The PDK used here is IHP SG13G2 with a modified .lib file: the timing, capacitance and power values were changed, while the .lef, .gds and wire RC files are unchanged. All results below are for the modified .lib, and differ from what the original PDK gives.

**src/rtl/dmem_port_arbiter.sv**
```systemverilog
// dmem_port_arbiter: serialises the two load/store slots of a VLIW bundle
// (slot0 first, then slot1) over one fixed-latency data-memory port and
// holds the pipeline with stall until every requested access has finished.
// Optional feature macro: STORE_FWD_EN (slot0 store -> slot1 load to the same
// address is forwarded and the slot1 memory access is skipped).
module dmem_port_arbiter #(
    parameter int unsigned ADDR_W  = 8,
    parameter int unsigned DATA_W  = 16,
    parameter int unsigned MEM_LAT = 2
) (
    input  logic              clk,
    input  logic              reset,
    input  logic              req0,
    input  logic              req1,
    input  logic              we0,
    input  logic              we1,
    input  logic [ADDR_W-1:0] addr0,
    input  logic [ADDR_W-1:0] addr1,
    input  logic [DATA_W-1:0] wdata0,
    input  logic [DATA_W-1:0] wdata1,
    output logic [DATA_W-1:0] rdata0,
    output logic [DATA_W-1:0] rdata1,
    output logic              resp_valid,
    output logic              stall,
    output logic              mem_en,
    output logic              mem_we,
    output logic [ADDR_W-1:0] mem_addr,
    output logic [DATA_W-1:0] mem_wdata,
    input  logic [DATA_W-1:0] mem_rdata
);

    localparam int unsigned CNT_W = (MEM_LAT > 1) ? $clog2(MEM_LAT) : 1;

    typedef enum logic [1:0] {
        S_IDLE,
        S_ISS,
        S_WAIT,
        S_RESP
    } state_t;

    state_t             state;
    state_t             state_nxt;
    logic               sel;
    logic [CNT_W-1:0]   cnt;
    logic               cap_req1;
    logic               cap_we0;
    logic               cap_we1;
    logic [ADDR_W-1:0]  cap_addr0;
    logic [ADDR_W-1:0]  cap_addr1;
    logic [DATA_W-1:0]  cap_wdata0;
    logic [DATA_W-1:0]  cap_wdata1;
    logic               fwd_hit;
    logic               sel_we;

`ifdef STORE_FWD_EN
    assign fwd_hit = cap_we0 && cap_req1 && !cap_we1 && (cap_addr0 == cap_addr1);
`else
    assign fwd_hit = 1'b0;
`endif

    assign sel_we = sel ? cap_we1 : cap_we0;

    // State register
    always_ff @(posedge clk or posedge reset) begin
        if (reset) begin
            state <= S_IDLE;
        end else begin
            state <= state_nxt;
        end
    end

    // Next-state logic
    always_comb begin
        state_nxt = state;
        case (state)
            S_IDLE: if (req0 || req1) state_nxt = S_ISS;
            S_ISS:  state_nxt = S_WAIT;
            S_WAIT: begin
                if (cnt == '0) begin
                    if (!sel && cap_req1 && !fwd_hit) state_nxt = S_ISS;
                    else                             state_nxt = S_RESP;
                end
            end
            S_RESP: state_nxt = S_IDLE;
            default: state_nxt = S_IDLE;
        endcase
    end

    // Capture registers, slot select, latency counter and load results
    always_ff @(posedge clk or posedge reset) begin
        if (reset) begin
            sel        <= 1'b0;
            cnt        <= '0;
            cap_req1   <= 1'b0;
            cap_we0    <= 1'b0;
            cap_we1    <= 1'b0;
            cap_addr0  <= '0;
            cap_addr1  <= '0;
            cap_wdata0 <= '0;
            cap_wdata1 <= '0;
            rdata0     <= '0;
            rdata1     <= '0;
        end else begin
            case (state)
                S_IDLE: begin
                    if (req0 || req1) begin
                        cap_req1   <= req1;
                        cap_we0    <= we0;
                        cap_we1    <= we1;
                        cap_addr0  <= addr0;
                        cap_addr1  <= addr1;
                        cap_wdata0 <= wdata0;
                        cap_wdata1 <= wdata1;
                        sel        <= !req0;
                    end
                end
                S_ISS: cnt <= CNT_W'(MEM_LAT - 1);
                S_WAIT: begin
                    if (cnt == '0) begin
                        if (!sel_we) begin
                            if (sel) rdata1 <= mem_rdata;
                            else     rdata0 <= mem_rdata;
                        end
                        // Forwarding finishes the bundle here, so slot1 is never selected.
                        if (!sel && cap_req1) begin
                            if (fwd_hit) rdata1 <= cap_wdata0;
                            else         sel    <= 1'b1;
                        end
                    end else begin
                        cnt <= cnt - 1'b1;
                    end
                end
                default: ;
            endcase
        end
    end

    // Memory strobe, selected-slot fields, handshake outputs
    always_comb begin
        mem_en     = (state == S_ISS);
        mem_we     = sel_we;
        mem_addr   = sel ? cap_addr1 : cap_addr0;
        mem_wdata  = sel ? cap_wdata1 : cap_wdata0;
        resp_valid = (state == S_RESP);
        // Reset forces stall low even while a request is still presented.
        stall      = !reset && (state != S_RESP) &&
                     ((state != S_IDLE) || req0 || req1);
    end

endmodule

```
**config.mk**
```make
export PLATFORM = ihp-sg13g2
export DESIGN_NAME = dmem_port_arbiter
export DESIGN_NICKNAME = d
export VERILOG_FILES = /design/src/rtl/dmem_port_arbiter.sv
export SDC_FILE = /design/constraint.sdc
export NUM_CORES = 1
export LEC_CHECK = 0
export BUFFER_PORTS_ARGS = -buffer_cell sg13g2_buf_2
export CAP_MARGIN = 20
export CORE_MARGIN = 20
export CORE_UTILIZATION = 55
export CTS_BUF_LIST = sg13g2_buf_16
export DETAILED_ROUTE_END_ITERATION = 16
export GPL_ROUTABILITY_DRIVEN = 0
export LIB_FILES = /design/modified/sg13g2_stdcell_typ_1p20V_25C.lib
export PLACE_DENSITY_LB_ADDON = 0.08
export REMOVE_ABC_BUFFERS = 1
export SYNTH_ARGS = -nofsm -noshare
export SYNTH_HDL_FRONTEND = slang
export SYNTH_SLANG_ARGS = --single-unit
```
**constraint.sdc**
```tcl
create_clock -name clk -period 3 [get_ports clk]
set_input_delay 0.6 -clock clk [delete_from_list [all_inputs] [get_ports clk]]
set_output_delay 0.6 -clock clk [all_outputs]
set_load 0.01 [all_outputs]
```
**ihp-sg13g2_excerpts/config.mk**
```make
# Excerpt of ihp-sg13g2/config.mk
# The design's config.mk overrides what is set with ?=.
export DONT_USE_CELLS += \
sg13g2_lgcp_1 \
sg13g2_sighold \
sg13g2_slgcp_1 \
sg13g2_dfrbp_2
export MIN_ROUTING_LAYER    ?= Metal2
export MAX_ROUTING_LAYER    ?= Metal5
```
**ihp-sg13g2_excerpts/tech.lef**
```lef
# Excerpt of ihp-sg13g2/lef/sg13g2_tech.lef
LAYER Metal1
  TYPE ROUTING ;
  DIRECTION HORIZONTAL ;
  PITCH 0.42 ;
  WIDTH 0.16 ;
END Metal1
LAYER Metal2
  TYPE ROUTING ;
  DIRECTION VERTICAL ;
  PITCH 0.48 ;
  WIDTH 0.20 ;
END Metal2
LAYER Metal3
  TYPE ROUTING ;
  DIRECTION HORIZONTAL ;
  PITCH 0.42 ;
  WIDTH 0.20 ;
END Metal3
LAYER Metal4
  TYPE ROUTING ;
  DIRECTION VERTICAL ;
  PITCH 0.48 ;
  WIDTH 0.20 ;
END Metal4
LAYER Metal5
  TYPE ROUTING ;
  DIRECTION HORIZONTAL ;
  PITCH 0.42 ;
  WIDTH 0.20 ;
END Metal5
# Excerpt of ihp-sg13g2/lef/sg13g2_stdcell.lef
SITE CoreSite
  CLASS CORE ;
  SIZE 0.48 BY 3.78 ;
END CoreSite
```
**ihp-sg13g2_excerpts/setRC.tcl**
```tcl
# Excerpt of ihp-sg13g2/setRC.tcl
# kohm/um and pF/um, for estimates until the routed wires are extracted.
set_layer_rc -layer Metal2 -resistance 2.53519E-03 -capacitance 1.69121E-04
set_layer_rc -layer Metal3 -resistance 1.54329E-03 -capacitance 1.82832E-04
set_layer_rc -layer Metal4 -resistance 6.31424E-04 -capacitance 1.66454E-04
set_layer_rc -layer Metal5 -resistance 6.84051E-04 -capacitance 8.57431E-05
set_wire_rc -signal -resistance 2.07259E-03 -capacitance 1.73072E-04
set_wire_rc -clock -resistance 2.48603E-03 -capacitance 1.44812E-04
```
**ihp-sg13g2_excerpts/modified/cells.lib**
```liberty
/* modified .lib (not the original values) */
/* An excerpt, not the whole library; the values are the modified ones that the flow read. It holds,
   for a selection of cell families, the type with the most instances after synthesis of the first
   run. It also covers part of the worst setup path after synthesis of the first run. Delay tables
   are given for some arcs of that path, cut to the rows and columns near its slews and loads. The
   other tables are samples, cut to their first index points. Everything else is left out. */
/* /design/modified/sg13g2_stdcell_typ_1p20V_25C.lib (modified) */
library (sg13g2_stdcell_typ_1p20V_25C) {
  delay_model : table_lookup;
  capacitive_load_unit (1,pf);
  leakage_power_unit : "1pW";
  time_unit : "1ns";
  voltage_unit : "1V";
  input_threshold_pct_fall : 50;
  input_threshold_pct_rise : 50;
  nom_voltage : 1.2;
  output_threshold_pct_fall : 50;
  output_threshold_pct_rise : 50;
  slew_lower_threshold_pct_fall : 20;
  slew_lower_threshold_pct_rise : 20;
  slew_upper_threshold_pct_fall : 80;
  slew_upper_threshold_pct_rise : 80;
  power_lut_template (POWER_7x7ds1) {
    variable_1 : input_transition_time;
    variable_2 : total_output_net_capacitance;
  }
  lu_table_template (TIMING_DELAY_7x7ds1) {
    variable_1 : input_net_transition;
    variable_2 : total_output_net_capacitance;
  }
  power_lut_template (passive_POWER_7x1ds1) {
    variable_1 : input_transition_time;
  }
  cell (sg13g2_a21oi_1) {
    area : 9.072;
    cell_leakage_power : 89.2921;
    pin (Y) {
      direction : "output";
      function : "!((A1*A2)+B1)";
      timing () {
        related_pin : "A1";
        timing_sense : negative_unate;
        timing_type : combinational;
        cell_rise (TIMING_DELAY_7x7ds1) {
          index_1 ("0.0186, 0.0966, 0.174");
          index_2 ("0.001, 0.0234");
          values ( \
            "0.0351826, 0.134027", \
            "0.0544859, 0.158371", \
            "0.0650524, 0.178839" \
          );
        }
      }
    }
    pin (A1) {
      direction : "input";
      capacitance : 0.00262211;
      rise_capacitance : 0.00259775;
      fall_capacitance : 0.00264647;
    }
    pin (A2) {
      direction : "input";
      capacitance : 0.00265306;
      rise_capacitance : 0.00269336;
      fall_capacitance : 0.00261275;
    }
    pin (B1) {
      direction : "input";
      capacitance : 0.00250411;
      rise_capacitance : 0.00256546;
      fall_capacitance : 0.00244278;
    }
  }
  cell (sg13g2_and2_1) {
    area : 9.072;
    cell_leakage_power : 132.106;
    pin (X) {
      direction : "output";
      function : "(A*B)";
      timing () {
        related_pin : "A";
        timing_sense : positive_unate;
        timing_type : combinational;
        cell_fall (TIMING_DELAY_7x7ds1) {
          index_1 ("0.0186, 0.0966, 0.174");
          index_2 ("0.001, 0.0234");
          values ( \
            "0.0704756, 0.140372", \
            "0.112422, 0.184061", \
            "0.138566, 0.212209" \
          );
        }
      }
    }
    pin (A) {
      direction : "input";
      capacitance : 0.00266969;
      rise_capacitance : 0.00267159;
      fall_capacitance : 0.00266778;
    }
    pin (B) {
      direction : "input";
      capacitance : 0.00266293;
      rise_capacitance : 0.00271897;
      fall_capacitance : 0.00260688;
    }
  }
  cell (sg13g2_buf_2) {
    area : 9.072;
    cell_leakage_power : 239.639;
    pin (X) {
      direction : "output";
      function : "A";
      timing () {
        related_pin : "A";
        timing_sense : positive_unate;
        timing_type : combinational;
        cell_rise (TIMING_DELAY_7x7ds1) {
          index_1 ("0.0186, 0.0966, 0.174");
          index_2 ("0.001, 0.0468, 0.078");
          values ( \
            "0.0728888, 0.164063, 0.220957", \
            "0.121561, 0.21414, 0.270972", \
            "0.153053, 0.247558, 0.304477" \
          );
        }
      }
      internal_power () {
        related_pin : "A";
        rise_power (POWER_7x7ds1) {
          index_1 ("0.0186, 0.0966");
          index_2 ("0.001, 0.0468");
          values ( \
            "0.0101992, 0.0112343", \
            "0.00992125, 0.0106936" \
          );
        }
      }
    }
    pin (A) {
      direction : "input";
      capacitance : 0.00264545;
      rise_capacitance : 0.00268963;
      fall_capacitance : 0.00260128;
    }
  }
  cell (sg13g2_dfrbpq_1) {
    area : 48.9888;
    cell_leakage_power : 592.199;
    pin (Q) {
      direction : "output";
      function : "IQ";
      timing () {
        related_pin : "CLK";
        timing_sense : non_unate;
        timing_type : rising_edge;
        cell_rise (TIMING_DELAY_7x7ds1) {
          index_1 ("0.0186, 0.0966, 0.174");
          index_2 ("0.001, 0.0234, 0.039");
          values ( \
            "0.104729, 0.148443, 0.177464", \
            "0.129902, 0.174, 0.2031", \
            "0.1471, 0.191118, 0.22021" \
          );
        }
      }
    }
    pin (CLK) {
      direction : "input";
      capacitance : 0.00274198;
      rise_capacitance : 0.00293966;
      fall_capacitance : 0.00251136;
      internal_power () {
        rise_power (passive_POWER_7x1ds1) {
          index_1 ("0.0186, 0.0966");
          values ( \
            "0.0173435, 0.016737" \
          );
        }
      }
    }
    pin (D) {
      direction : "input";
      capacitance : 0.00140542;
      rise_capacitance : 0.00139543;
      fall_capacitance : 0.00141542;
    }
    pin (RESET_B) {
      direction : "input";
      capacitance : 0.00503579;
      rise_capacitance : 0.00504562;
      fall_capacitance : 0.0050276;
    }
    ff (IQ,IQN) {
      clear : "RESET_B'";
      clocked_on : "CLK";
      next_state : "D";
    }
  }
  cell (sg13g2_inv_1) {
    area : 5.4432;
    cell_leakage_power : 54.8128;
    pin (Y) {
      direction : "output";
      function : "!(A)";
      timing () {
        related_pin : "A";
        timing_sense : negative_unate;
        timing_type : combinational;
        cell_rise (TIMING_DELAY_7x7ds1) {
          index_1 ("0.0186, 0.0966");
          index_2 ("0.001, 0.0234, 0.039");
          values ( \
            "0.0187139, 0.0772562, 0.116605", \
            "0.0362484, 0.115915, 0.156831" \
          );
        }
      }
    }
    pin (A) {
      direction : "input";
      capacitance : 0.00338359;
      rise_capacitance : 0.00344466;
      fall_capacitance : 0.00332254;
    }
  }
  cell (sg13g2_mux2_1) {
    area : 18.144;
    cell_leakage_power : 201.998;
    pin (X) {
      direction : "output";
      function : "(!S*A0)+(S*A1)";
      timing () {
        related_pin : "A0";
        timing_sense : positive_unate;
        timing_type : combinational;
        cell_rise (TIMING_DELAY_7x7ds1) {
          index_1 ("0.0186, 0.0966, 0.174");
          index_2 ("0.001, 0.0234");
          values ( \
            "0.0590995, 0.111927", \
            "0.0856657, 0.138743", \
            "0.103744, 0.157489" \
          );
        }
      }
      internal_power () {
        related_pin : "S";
        rise_power (POWER_7x7ds1) {
          index_1 ("0.0186, 0.0966");
          index_2 ("0.001, 0.0234, 0.039");
          values ( \
            "0.00880447, 0.00917365, 0.00920032", \
            "0.00871587, 0.00906633, 0.00912298" \
          );
        }
      }
    }
    pin (A0) {
      direction : "input";
      capacitance : 0.00311422;
      rise_capacitance : 0.00316177;
      fall_capacitance : 0.00306665;
    }
    pin (A1) {
      direction : "input";
      capacitance : 0.00323076;
      rise_capacitance : 0.00327813;
      fall_capacitance : 0.0031834;
    }
    pin (S) {
      direction : "input";
      capacitance : 0.00565635;
      rise_capacitance : 0.00570818;
      fall_capacitance : 0.00560451;
    }
  }
  cell (sg13g2_nand2b_2) {
    area : 14.5152;
    cell_leakage_power : 286.943;
    pin (Y) {
      direction : "output";
      function : "!(!A_N*B)";
      timing () {
        related_pin : "A_N";
        timing_sense : positive_unate;
        timing_type : combinational;
        cell_rise (TIMING_DELAY_7x7ds1) {
          index_1 ("0.0186, 0.0966");
          index_2 ("0.001, 0.0468");
          values ( \
            "0.0475303, 0.095361", \
            "0.0751198, 0.12339" \
          );
        }
      }
    }
    pin (A_N) {
      direction : "input";
      capacitance : 0.00261762;
      rise_capacitance : 0.00265619;
      fall_capacitance : 0.00257906;
    }
    pin (B) {
      direction : "input";
      capacitance : 0.00668264;
      rise_capacitance : 0.00679297;
      fall_capacitance : 0.0065723;
    }
  }
  cell (sg13g2_nor2_1) {
    area : 7.2576;
    cell_leakage_power : 53.9003;
    pin (Y) {
      direction : "output";
      function : "!(A+B)";
      timing () {
        related_pin : "A";
        timing_sense : negative_unate;
        timing_type : combinational;
        cell_fall (TIMING_DELAY_7x7ds1) {
          index_1 ("0.0186, 0.0966");
          index_2 ("0.001, 0.0234");
          values ( \
            "0.0284161, 0.0866252", \
            "0.0581235, 0.139269" \
          );
        }
      }
    }
    pin (A) {
      direction : "input";
      capacitance : 0.00364882;
      rise_capacitance : 0.00361462;
      fall_capacitance : 0.00368302;
    }
    pin (B) {
      direction : "input";
      capacitance : 0.00350287;
      rise_capacitance : 0.00359132;
      fall_capacitance : 0.00341441;
    }
  }
  cell (sg13g2_nor3_1) {
    area : 9.072;
    pin (Y) {
      direction : "output";
      function : "!(A+B+C)";
      timing () {
        related_pin : "C";
        timing_sense : negative_unate;
        timing_type : combinational;
        cell_rise (TIMING_DELAY_7x7ds1) {
          index_1 ("0.0186, 0.0966");
          index_2 ("0.001, 0.0234");
          values ( \
            "0.0621161, 0.28917", \
            "0.0903186, 0.322412" \
          );
        }
      }
    }
    pin (A) {
      direction : "input";
      capacitance : 0.00361318;
      rise_capacitance : 0.00356416;
      fall_capacitance : 0.00366218;
    }
    pin (B) {
      direction : "input";
      capacitance : 0.00362671;
      rise_capacitance : 0.00361518;
      fall_capacitance : 0.00363826;
    }
    pin (C) {
      direction : "input";
      capacitance : 0.00347851;
      rise_capacitance : 0.00357142;
      fall_capacitance : 0.00338561;
    }
  }
  cell (sg13g2_or3_1) {
    area : 12.7008;
    cell_leakage_power : 118.265;
    pin (X) {
      direction : "output";
      function : "(A+B+C)";
      timing () {
        related_pin : "A";
        timing_sense : positive_unate;
        timing_type : combinational;
        cell_rise (TIMING_DELAY_7x7ds1) {
          index_1 ("0.0186, 0.0966, 0.174");
          index_2 ("0.001, 0.0234");
          values ( \
            "0.0671387, 0.137485", \
            "0.10966, 0.180416", \
            "0.138569, 0.210461" \
          );
        }
      }
    }
    pin (A) {
      direction : "input";
      capacitance : 0.00311308;
      rise_capacitance : 0.00312577;
      fall_capacitance : 0.00310039;
    }
    pin (B) {
      direction : "input";
      capacitance : 0.00303316;
      rise_capacitance : 0.00307726;
      fall_capacitance : 0.00298906;
    }
    pin (C) {
      direction : "input";
      capacitance : 0.0028837;
      rise_capacitance : 0.00299927;
      fall_capacitance : 0.00276814;
    }
  }
}
```
The following results are with the modified .lib, not the original.
-- Yosys cells after proc, flatten, opt, wreduce, memory -nomap -nowiden
Index checks and enable logic that the tools add are counted.
- multiplexer cells: 13
- bitwise gates (word level): 3
- add/sub/neg operators: 1
- reduce and logical (&&, ||, !) cells: 18
- eq/ne operators: 7
- operators by type and width (cell ; number):
    $mux W16 ; 1
    $reduce_and A4 Y1 ; 3
    $mux W8 ; 1
    $ne A2 B2 Y1 const B ; 4
    $pmux W2 S4 ; 1
    $mux W2 ; 3
    $reduce_bool A2 Y1 ; 3
    $mux W1 ; 5
    $eq A2 B2 Y1 const B ; 2
    $pmux W1 S2 ; 2
    $reduce_and A2 Y1 ; 2
    $logic_and A1 B1 Y1 ; 3
    $logic_not A1 Y1 ; 3
    $logic_or A1 B1 Y1 ; 3
    $not A1 Y1 ; 3
    $eq A2 B1 Y1 const B ; 1
    $logic_not A2 Y1 ; 1
    $sub A1 B1 Y1 const B ; 1
- output and inout port bits: 60
- input bits: 70
- flip-flop bits (word level): 87
- logic and storage cells: 54

-- Depth between registers and ports, before layout
Gate-level depths: netlist of the first run.
- depth in word-level cells: 5
- mapped depth: 6
- depth with buffers taken out: 3

-- Least setup slack after synthesis of the first run
Ideal clock, no wire load.
- path kind: input -> output
- from: input req0
- to: output stall
- arrival: 0.874 ns
- setup slack: 1.526 ns
- buffers on the path: 0
- required time: 2.400 ns
- stages on the path: 3
- cells stage by stage: nor2_1 and2_1 nor3_1
- cells in the longest elaborated chain, start to end: 3
- ends and longest elaborated chain (item ; RTL line ; RTL):
    start, declared ; 13 ; input logic req0,
    $logic_or A1 B1 Y1 (2 in a row) ; 147 ; ((state != S_IDLE) || req0 || req1);
    $logic_and A1 B1 Y1 ; 146 ; stall = !reset && (state != S_RESP) &&
    end, declared ; 24 ; output logic stall,
Every way passes these cells.

-- Final worst setup path of the first run
- from: register sel
- to: output mem_wdata[11]
- cells in the longest elaborated chain, start to end: 1
- ends and longest elaborated chain (item ; RTL line ; RTL):
    start, declared ; 43 ; logic sel;
    start signal, assigned ; 114 ; sel <= !req0;
    $mux W16 ; 143 ; mem_wdata = sel ? cap_wdata1 : cap_wdata0;
    end, declared ; 28 ; output logic [DATA_W-1:0] mem_wdata,
Every way passes these cells.

-- Use of the excerpt's cells after synthesis of the first run
- cells by type (library cell ; number ; total area (um2)):
    mux2_1 ; 108 ; 1959.6
    dfrbpq_1 ; 87 ; 4262.0
    buf_2 ; 6 ; 54.4
    nor2_1 ; 5 ; 36.3
    inv_1 ; 5 ; 27.2
    a21oi_1 ; 3 ; 27.2
    and2_1 ; 2 ; 18.1
    nand2b_2 ; 1 ; 14.5
    or3_1 ; 1 ; 12.7
    nor3_1 ; 1 ; 9.1
    other types (10) ; 17 ; 277.6
    all cells ; 236 ; 6698.7

-- Cell delays on the worst setup path before layout of the first run
Ideal clock, no wire load.
- path kind: input -> output
- arrival at the input port: 0.6000 ns
- arc by arc (library cell ; pins ; edge in and out ; slew at the input (ns) ; output load (pF) ; cell delay (ns) ; output arrival (ns)):
    nor2_1 ; A->Y ; rise->fall ; 0.0000 ; 0.0061 ; 0.0333 ; 0.6333
    and2_1 ; A->X ; fall->fall ; 0.0293 ; 0.0034 ; 0.0837 ; 0.7170
    nor3_1 ; C->Y ; fall->rise ; 0.0289 ; 0.0100 ; 0.1573 ; 0.8743
- arrival: 0.8743 ns
- required time: 2.4000 ns
- setup slack: 1.5257 ns

The following results are with the modified .lib, not the original.
==> flow_results.org, run 1 <==
** Critical path
- Largest driver fanout on the critical path :: 8
- For the worst setup path, the data arrival time is 1330 ps.
- By instance count, the cell type seen most on the critical path is sg13g2_buf_2.
- The critical path is of the flip-flop to output pin type.
- Startpoint Class :: flip-flop
- Slowest-stage cell, CP :: sg13g2_buf_1
- Cells along the critical path :: buf_2, buf_1, mux2_1, buf_2
- Register-to-register setup slack :: 1310 ps
- Origin of the critical flop-to-flop path :: sel
- Count of cells along the worst register-to-register path :: 4
- Reg-to-reg endpoint :: rdata0[10]
- The worst setup path is captured at an output pin.
- Delay contributed by the slowest stage of the critical path :: 340 ps
- Critical path required time :: 2400 ps

** Routing
- The first detailed-routing pass ran for 4 iterations.
- Summed over all nets, wire length on Metal4 after detailed routing comes to 60 um.
- After detailed routing, the number of vias per cell comes to 5.62.
- Total routed wirelength :: 12800 um
- Mean routed wirelength per cell :: 31.2 um
- Vias after detailed routing :: 2304
- Post-detailed-route count of antenna-violating nets :: 0
- In the routed design, unresolved DRC markers number 0.
- The detailed router put a total of 7140 um of wire on Metal2.
- Detailed router's first-iteration violation count :: 80
- The routed design uses 5580 um of Metal3 wire.

** Clock network
- Clock H-tree levels :: 4
- Gates resized, CTS repair :: 0
- Longest Clk Path Bufs :: 2
- For this design, the CTS-stage hold fixing added 0 buffers.
- Clock Sink Count :: 87
- Clock-pin slew was measured on the worst setup and hold paths at 30 ps.
- Clock tree synthesis inserted a total of 17 buffers.
- Buffers added to address setup during post-CTS repair amount to 0.
- Root cell of the clock tree :: sg13g2_buf_16
- Clock tree from TritonCTS :: built
- Later-pin clock latency in the skew report :: 290 ps

** STA
- Measured against its own limit, the worst slew margin works out to 0.769.
- Worst Max-Slew Pin Slew :: 580 ps
- The max-fanout violation count came to 1.
- Setup repair after global routing missed its margin :: no
- Setup violations remaining at the end of the flow were counted as 0.
- The number of pins exceeding their max-slew limit in the final report was 0.
- Final critical-path share of the clock period :: 0.643
- Final number of hold-violating endpoints :: 0
- Fin Clk Skew :: 4.13 ps
- Max frequency :: 518 MHz
- For the final routed database, the setup TNS stands at 0 ps.
- The routed design could run at a clock period as short as 1930 ps.
- Setup slack closes at 1070 ps.

** Final layout
- Antenna fix cells :: 0
- From synthesis to final layout, the design area changed by 30.1%.
- Summing all flip-flop and latch instances after layout gives 4260 sq um.
- Multi-input gate area in the final layout :: 2200 sq um
- Of the cells placed in the final design, the portion with a size suffix greater than 1 is 0.368.
- Fill cell instance count of the final layout :: 465
- With fillers left out, the area of the finished cells amounts to 8720 sq um.
- The final layout contains 473 nets.
- The finished layout holds 410 standard cells, fillers aside.

** Min path
- In this run the most critical hold path is launched from rdata0[6].
- Worst hold-check path type :: flip-flop to flip-flop
- The path with the worst hold slack has its endpoint at rdata0[6].
- Counting instances, the worst hold path has a depth of 1.

** Floorplanning
- Number of rows in the core area :: 28
- Overall die area :: 22600 sq um
- Horizontal die dimension :: 150 um
- TAP cells :: 0
- # IOs :: 130
- For this configuration, the core starts out at a cell density of 0.576.
- Placeable Area :: 11600 sq um
- Measured along the y axis, the die boundary spans 150 um.

** Logic synthesis
- For this run, the number of Yosys warnings is 1.
- Cell type with the highest aggregate area in the netlist :: sg13g2_dfrbpq_1
- Counting every instance in the synthesized netlist gives 236.
- Of the post-synthesis cell area, the dominant cell type holds 0.636.
- #FFs+latches synth :: 87
- Sequential area share after synthesis :: 0.636
- Dividing the synthesized area by the synthesized cell count gives 28.4 sq um.
- By area the synthesized netlist is led by sg13g2_dfrbpq_1, sg13g2_mux2_1, sg13g2_buf_8.
- The synthesized netlist occupies a cell area of 6700 sq um.
- Yosys cell types :: 20

** Outcome
- The flow ran to the end, but the final reports show violations.
- The final reports fail on max-fanout violations.

** Placement
- Worst setup slack before clock tree synthesis :: 1010 ps
- Number of port buffers :: 129
- The HPWL after detailed placement is 10200 um.
- Number of placed instances, taps included :: 384
- Once placement finished, the instance area stood at 7900 sq um.

** Global route
- Pin count of the biggest net entering global routing :: 17
- The first global-routing pass estimated 19000 um of wire.
- Via count of the first global-routing pass :: 2657
- GRT Resource Usage Total :: 0.0789
- The number of antenna violations at the first check in global routing was 0.
- Global routing finished with a remaining overflow of 0.

** Run
- Max-cap check violation count :: 0

** Power
- Leakage power of the design :: 242 nW
- Power density normalized to cell area :: 756 nW/um^2
- Sum of internal, switching and leakage power :: 0.00659 W
- Largest vdd supply drop :: 0.00564 V
-- flip-flops by register name (all words and copies together) (netlist names), 2 cells and up --
signal      cells
cap_wdata0     16
cap_wdata1     16
rdata0         16
rdata1         16
cap_addr0       8
cap_addr1       8
state           2
-- critical path, delay by kind of cell (launching register included) --
kind / cells / cell delay, ps
flip-flops: 1 / 200
multiplexers: 1 / 180
buffers and inverters: 3 / 650
-- routing by layer --
metal   up-vias  part of all wire  global-route usage
Metal4        0            0.0047                   0
Metal2     1037              0.56               0.207
Metal1     1249                 -                   -
Metal3       18              0.44               0.119
Metal5        -                 0                   0
-- cells in the mapped netlist (all sizes together) --
master / instances
or2: 1
a21o: 2
inv: 5
buf: 13
nor3: 1
nor4: 2
nor2b: 2
mux2: 108
and2: 2
dfrbpq: 87
nor2: 5
nand2b: 2
nand2: 1
or3: 1
a22oi: 1
a21oi: 3
-- how the worst max path moves through the flow --
stage,start,end,slack (ps),cells after the start
after global routing,sel,mem_wdata[4],980,4
after global placement,req0,cap_addr0[6],1060,6
after detailed placement,req0,cap_wdata1[13],1010,6
final,sel,mem_wdata[11],1070,4
after floorplan,req0,cap_addr0[0],60,3
after CTS,sel,mem_wdata[11],1040,4
-- final cells by class --
cell class | instances | area share
Clock inverter | 9 | 0.00562
Clock buffer | 17 | 0.0885
Inverter | 5 | 0.00312
Timing Repair Buffer | 161 | 0.161
Multi-Input combinational cell | 131 | 0.252
Sequential cell | 87 | 0.489
-- kinds of logic after synthesis --
| kind of cell | Yosys count | synth area share |
|---|---|---|
| flip-flops | 87 | 0.636 |
| AND/OR/NAND/NOR | 17 | 0.0265 |
| AO/OA/AOI/OAI | 6 | 0.00947 |
| buffers and inverters | 18 | 0.0352 |
| multiplexers | 108 | 0.293 |
-- report_power, final --
group / switching, W / internal [W]
Clock: 0.000353 / 0.000867
Sequential: 0.000218 / 0.00371
Combinational: 0.000573 / 0.000871
-- cells in the final DEF (no fill, tap or decap), drive strengths merged --
master  instances
a21o            2
nor2b           2
nand2b          2
nor3            1
or2             1
and2            2
or3             1
nand2           1
a21oi           3
buf           178
dfrbpq         87
a22oi           1
inv            14
nor2            5
mux2          108
nor4            2
-- per-stage QoR --
step                utilization  hold WS [ps]
finish                    0.749           217
global route              0.749           223
CTS                       0.749           219
detailed placement        0.679           213
global placement          0.679           212
floorplan                     -           207
Note: power is estimated with default switching activity, not from simulation.
==> run 2: changes to the inputs <==
--- a/config.mk
+++ b/config.mk
@@ -8,7 +8,7 @@
 export BUFFER_PORTS_ARGS = -buffer_cell sg13g2_buf_2
 export CAP_MARGIN = 20
 export CORE_MARGIN = 20
-export CORE_UTILIZATION = 55
+export CORE_UTILIZATION = 51
 export CTS_BUF_LIST = sg13g2_buf_16
 export DETAILED_ROUTE_END_ITERATION = 16
 export GPL_ROUTABILITY_DRIVEN = 0
==> constraint.sdc (replaced) <==
create_clock -name clk -period 1.96 [get_ports clk]
set_input_delay 0.392 -clock clk [delete_from_list [all_inputs] [get_ports clk]]
set_output_delay 0.392 -clock clk [all_outputs]
set_load 0.01 [all_outputs]
The following results are with the modified .lib, not the original.
==> run 2 against run 1 <==
Net effect:
- largest cell class unchanged
- largest power group unchanged
- register-to-register slack worse by 730 ps
- via count is 0.52% lower
- the flow still finishes with violations (max-fanout violations)
- final area is 0.25% higher
- setup slack worse by 810 ps
- critical path depth stayed put
==> flow_results.org, run 2 (synthesis gave the netlist of run 1 again) <==
** Outcome
- The flow ran to the end, but the final reports show violations.
- The checks that failed: max-fanout violations.

** STA
- At the pin with the least slew margin, the transition time is 510 ps.
- For the final routed database, the setup TNS stands at 0 ps.
- Fin Clk Skew :: 9.40 ps
- Max-fanout violation count :: 1
- Setup repair after global routing left no endpoint under its margin.
- Setup violations remaining at the end of the flow were counted as 0.
- Max frequency :: 588 MHz
- Subtracting the final worst setup slack from the clock period gives 1700 ps.
- Final critical-path share of the clock period :: 0.867
- Slew HR :: 0.797
- The count of final hold-check violations was 0.
- Final Max Slew Viols :: 0

** Clock network
- Clock-pin slew of the registers on the worst-case setup and hold paths :: 30 ps
- The number of hold buffers added after CTS was 0.
- Clock tree from TritonCTS :: built
- Gates resized during post-CTS repair numbered 0.
- CTS built an H-tree with a depth of 4.
- Cts bufs inserted :: 17
- Clock Sink Count :: 87
- Root cell of the clock tree :: sg13g2_buf_16
- Number of buffers inserted by post-CTS setup repair :: 0
- Longest Clk Path Bufs :: 2
- For the worst-skew pair, the clock arrives at the later sink with an insertion delay of 290 ps.

** Floorplanning
- 130 I/O pins were placed.
- For this configuration, the core starts out at a cell density of 0.535.
- For this floorplan the total number of well-tap instances is 0.
- The die covers 23900 sq um.
- Placeable Area :: 12500 sq um
- Number of rows in the core area :: 29
- The die is 155 um tall.
- The die is 155 um wide.

** Critical path
- Reg-to-reg endpoint :: cap_wdata1[10]
- Cells along the critical path :: buf_1, buf_2, mux2_1, buf_2
- Startpoint Class :: flip-flop
- Origin of the critical flop-to-flop path :: state[0]
- For this run, the slowest stage of the critical path takes 290 ps.
- Slowest-stage cell, CP :: sg13g2_buf_2
- The setup check on the worst reg-to-reg path leaves a slack of 580 ps.
- Critical setup path kind :: flip-flop to output pin
- The cell that appears most often on the critical path is sg13g2_buf_2.
- Largest driver fanout on the critical path :: 8
- CP Data Arrival Time :: 1310 ps
- Data on the critical path is required at its endpoint by 1570 ps.
- Nature of the critical path endpoint :: output pin
- Counting cells, the worst reg-to-reg path comes to 5.

** Routing
- After the first detailed-routing iteration, the DRC count stood at 101.
- Post-detailed-route count of antenna-violating nets :: 0
- Vias after detailed routing :: 2292
- Mean routed wirelength per cell :: 30.8 um
- In the routed design, unresolved DRC markers number 0.
- After detailed routing, the number of vias per cell comes to 5.59.
- Sum of Metal3 wire segment lengths after detailed routing :: 6110 um
- The detailed router put a total of 6520 um of wire on Metal2.
- TritonRoute pass-1 iters :: 4
- Detailed routing placed a total of 13 um of wire on Metal4.
- The routed design has 12600 um of wire.

** Final layout
- The filler cells instantiated in the layout total 536.
- Summing all non-filler instances in the final layout gives an area of 8740 sq um.
- Antenna fix cells :: 0
- NumNets Final :: 473
- From synthesis to final layout, the design area changed by 30.4%.
- Of the cells placed in the final design, the portion with a size suffix greater than 1 is 0.398.
- Summing all flip-flop and latch instances after layout gives 4260 sq um.
- Multi-input gate area in the final layout :: 2200 sq um
- The top cell types in the final layout, fill and taps aside, are sg13g2_buf_2, sg13g2_mux2_1, sg13g2_dfrbpq_1.
- Leaving out fill and tap cells, the most frequent cell in the layout is sg13g2_buf_2.

** Global route
- Pin count of the biggest net entering global routing :: 17
- For this run, the total global-route usage over all layers was measured as 0.0722.
- Global-route congestion overflow total :: 0
- Wire length of the first global-routing pass :: 18500 um
- The number of antenna violations at the first check in global routing came to 0.
- Via count of the first global-routing pass :: 2641

** Placement
- Placed wire-length estimate after detailed placement :: 10200 um
- Cell Area, Placed :: 7920 sq um
- Buffers placed on the I/O ports in this run total 129.

** Min path
- Startpoint of the most critical hold path :: rdata1[10]
- The path class of the tightest hold or removal check is flip-flop to flip-flop.
- Worst hold path depth :: 1
- Sink of the worst hold path :: rdata1[10]

** Power
- Leakage power of the design :: 281 nW
- Power density normalized to cell area :: 1150 nW/um^2
- Largest vdd supply drop :: 0.0137 V

** Run
- Max-cap check violation count :: 0
run 2: routing by layer:
layer / vias to the layer above / global-route usage / share of wire
Metal2: 1035 / 0.172 / 0.52
Metal1: 1253 / - / -
Metal5: - / 0 / 0
Metal4: 0 / 0 / 0.0010
Metal3: 4 / 0.122 / 0.48
run 2: metrics by stage:
stage	total power, W	utilization	hold slack, ps	instances	worst slack, ps
6_report	0.0101	0.698	217	410	261
4_1_cts	0.0102	0.698	219	410	240
3_5_place_dp	0.00829	0.632	212	384	443
5_1_grt	0.0104	0.698	221	410	177
2_1_floorplan	0.00750	-	207	223	-770
3_3_place_gp	0.00826	0.632	213	384	478
run 2: worst max path at each step:
stage / slack (ps) / start / to / cells past startpoint
detailed placement: 440 / req0 / cap_wdata1[10] / 6
finish: 260 / sel / mem_addr[2] / 4
CTS: 240 / sel / mem_addr[2] / 4
global placement: 480 / req0 / cap_wdata0[7] / 6
global route: 180 / sel / mem_addr[2] / 4
floorplan: -770 / req0 / cap_addr0[0] / 3
run 2: final cells by class:
type | instances | share of cell area
multi-input cells | 131 | 0.252
clock buffers | 17 | 0.0882
clock inverters | 9 | 0.00561
inverters | 5 | 0.00311
repair buffers | 161 | 0.163
flip-flops and latches | 87 | 0.488
run 2: critical path: cells and delay by family, from the launching register on:
family	cells	cell delay, ps
flops	1	200
buf+inv	3	670
mux	1	160
run 2: power by group:
part           switching (W)  internal [W]
clock               0.000543       0.00133
combinational       0.000835       0.00134
sequential          0.000358       0.00568
total                0.00174       0.00834
==> run 3: changes to the inputs <==
--- a/config.mk
+++ b/config.mk
@@ -8,7 +8,7 @@
 export BUFFER_PORTS_ARGS = -buffer_cell sg13g2_buf_2
 export CAP_MARGIN = 20
 export CORE_MARGIN = 20
-export CORE_UTILIZATION = 51
+export CORE_UTILIZATION = 46
 export CTS_BUF_LIST = sg13g2_buf_16
 export DETAILED_ROUTE_END_ITERATION = 16
 export GPL_ROUTABILITY_DRIVEN = 0
==> constraint.sdc (replaced) <==
create_clock -name clk -period 1.4 [get_ports clk]
set_input_delay 0.28 -clock clk [delete_from_list [all_inputs] [get_ports clk]]
set_output_delay 0.28 -clock clk [all_outputs]
set_load 0.01 [all_outputs]
The following results are with the modified .lib, not the original.
==> run 3 against run 2 <==
Net effect:
- the run still ends with max-fanout violations unresolved
- largest power group unchanged
- combinational power is 50% higher
- utilization is 6.8 points lower
- sequential power is 39% higher
- setup slack worse by 150 ps
- clock power is 41% higher
- highest routed layer unchanged
- first-iteration DRC count is 13% lower
- critical path depth stayed put
- critical path type unchanged
- non-clock buffer count is 4 higher
- sequential share of layout area is 0.84 points lower
- register-to-register slack worse by 390 ps
==> flow_results.org, run 3 (synthesis gave the netlist of run 1 again) <==
** Global route
- For this run, the total global-route usage over all layers was measured as 0.0667.
- Pin count of the biggest net entering global routing :: 17
- Initial antenna violation count :: 0
- The number of global-route vias before repair came to 2709.
- The first global-routing pass estimated 19000 um of wire.
- Summed over all layers, the global routing overflow is 0.

** Routing
- The routed design uses 11 um of Metal4 wire.
- Mean routed wirelength per cell :: 30.0 um
- Vias after detailed routing :: 2313
- Summed over all nets, wire length on Metal3 after detailed routing comes to 6160 um.
- Number of remaining DRC errors :: 0
- Total routed wire length on the Metal2 layer :: 6250 um
- Post-detailed-route count of antenna-violating nets :: 0
- For this block, the routed nets add up to 12400 um of wire.
- TritonRoute pass-1 iters :: 4
- Using the TritonRoute via totals, the vias-per-cell ratio works out to 5.59.
- For this block, the initial DRC count from the detailed router was 88.

** Final layout
- End-of-flow core utilization :: 0.630
- The library cell used most frequently in the layout, excluding fill and tap cells, is sg13g2_buf_2.
- From synthesis to final layout, the design area changed by 32.7%.
- With fillers left out, the area of the finished cells amounts to 8890 sq um.
- The final layout contains 477 nets.
- In the final layout, the share of cells above drive strength 1 is 0.408.
- The repair_antennas step left the layout with diodes totalling 0.
- The top cell types in the final layout, fill and taps aside, are sg13g2_buf_2, sg13g2_mux2_1, sg13g2_dfrbpq_1.

** Floorplanning
- TAP cells :: 0
- The core region is 14100 sq um.
- Horizontal die dimension :: 161 um
- # IOs :: 130
- The initial utilization of the core area, before any placement, comes to 0.474.
- The initialized floorplan defines 31 standard-cell rows.
- The die is 161 um tall.
- The die covers 25800 sq um.

** STA
- The number of pins exceeding their max-slew limit in the final report came to 0.
- Final critical-path share of the clock period :: 0.922
- Max frequency :: 775 MHz
- Hold timing on the final database bottoms out at a slack of 162 ps.
- The clock period could shrink to 1290 ps.
- Setup repair after global routing left no endpoint under its margin.
- Clock skew on the completed layout was measured at 3.24 ps.
- Worst Max-Slew Pin Slew :: 302 ps
- Setup violations remaining at the end of the flow were counted as 0.
- Final number of hold-violating endpoints :: 0
- Slew HR :: 0.879
- Summed over all failing endpoints, the final setup total negative slack is 0 ps.
- Max-fanout violation count :: 1

** Clock network
- The H-tree generated during clock tree synthesis spans 4 levels.
- Clock latency on the worst-skew pair, taken at its later pin, is 280 ps.
- Counting every sink on the clock net gives 87.
- Counting the buffers created by CTS gives 17.
- Longest Clk Path Bufs :: 2
- Clock-pin slew was measured on the worst setup and hold paths at 30 ps.
- After clock tree synthesis, the setup repair step added 0 buffers.
- Root cell of the clock tree :: sg13g2_buf_16
- Clock tree from TritonCTS :: built

** Critical path
- The worst setup path is captured at an output pin.
- For the worst setup path, the data required time is 1120 ps.
- For this run, the slowest stage of the critical path takes 190 ps.
- For flop-to-flop paths, the worst setup slack is 190 ps.
- The worst setup path is of the flip-flop to output pin kind.
- For the worst setup path, the data arrival time is 1010 ps.
- In this run the worst path has a maximum fanout of 6.
- The largest individual stage delay along the critical path comes from the cell sg13g2_dfrbpq_1.
- Startpoint Class :: flip-flop
- Cells along the critical path :: buf_8, buf_1, mux2_1, buf_2

** Min path
- In this run the worst hold path is classified as input port to flip-flop.

** Power
- In this run the static leakage power is 348 nW.
- Largest vdd supply drop :: 0.0135 V
- Power density normalized to cell area :: 1600 nW/um^2
- Sum of internal, switching and leakage power :: 0.0143 W

** Outcome
- The flow ran to the end, but the final reports show violations.
- Violations in the final reports :: max-fanout violations

** Placement
- Input and output buffers added on the ports amount to 129.
- Detailed placement finished with a half-perimeter wire length of 9940 um.
- Cell Area, Placed :: 8060 sq um

** Run
- Max-cap check violation count :: 0
-- run 3: cell count changes in the layout (fill, tap and decap cells not counted), sizes merged --
cell  change
buf       +4
-- run 3: power breakdown --
group | switching, W | total (W) | internal (W)
combinational | 0.00123 | 0.00326 | 0.00202
sequential | 0.000439 | 0.00838 | 0.00794
clock | 0.000768 | 0.00263 | 0.00186
-- run 3: stage by stage --
stage	std cells	setup slack, ps
after floorplan	223	-1260
after global placement	387	177
after detailed placement	388	129
after CTS	414	23.7
after global routing	414	38.4
final	414	109
-- run 3: layout make-up --
| class | count | area (sq um) |
|---|---|---|
| Timing Repair Buffer | 165 | 1580 |
| Clock inverter | 9 | 49.0 |
| Clock buffer | 17 | 771 |
| Fill cell | 689 | 5230 |
| Sequential cell | 87 | 4260 |
| Inverter | 5 | 27.2 |
| Multi-Input combinational cell | 131 | 2200 |
-- run 3: per-layer routing --
layer / GRT usage / vias up / part of all wire
Metal5: 0 / - / 0
Metal4: 0 / 0 / 0.00089
Metal3: 0.118 / 6 / 0.50
Metal2: 0.152 / 1051 / 0.50
Metal1: - / 1256 / -
-- run 3: critical path, delay by kind of cell, from the launching register on --
kind / cells / cell delay [ps]
buf+inv: 3 / 390
mux: 1 / 140
flops: 1 / 190
-- run 3: worst paths after layout --
| path | to | from | cells past startpoint |
|---|---|---|---|
| hold reg to reg | rdata1[10] | rdata1[10] | 1 |
| min in group asynchronous | cap_wdata1[7] | reset | 3 |
| setup / recovery | mem_wdata[7] | sel | 4 |
| max in group asynchronous | rdata0[3] | reset | 5 |
| hold / removal | cap_addr0[5] | addr0[5] | 2 |
| setup reg to reg | cap_wdata1[11] | state[1] | 4 |
-- run 3: repair_timing --
item | CTS | global route
setup endpoints to repair | 7 | 3
pin swaps | 0 | 0
resized for setup | 1 | 3
hold buffers | 0 | 0
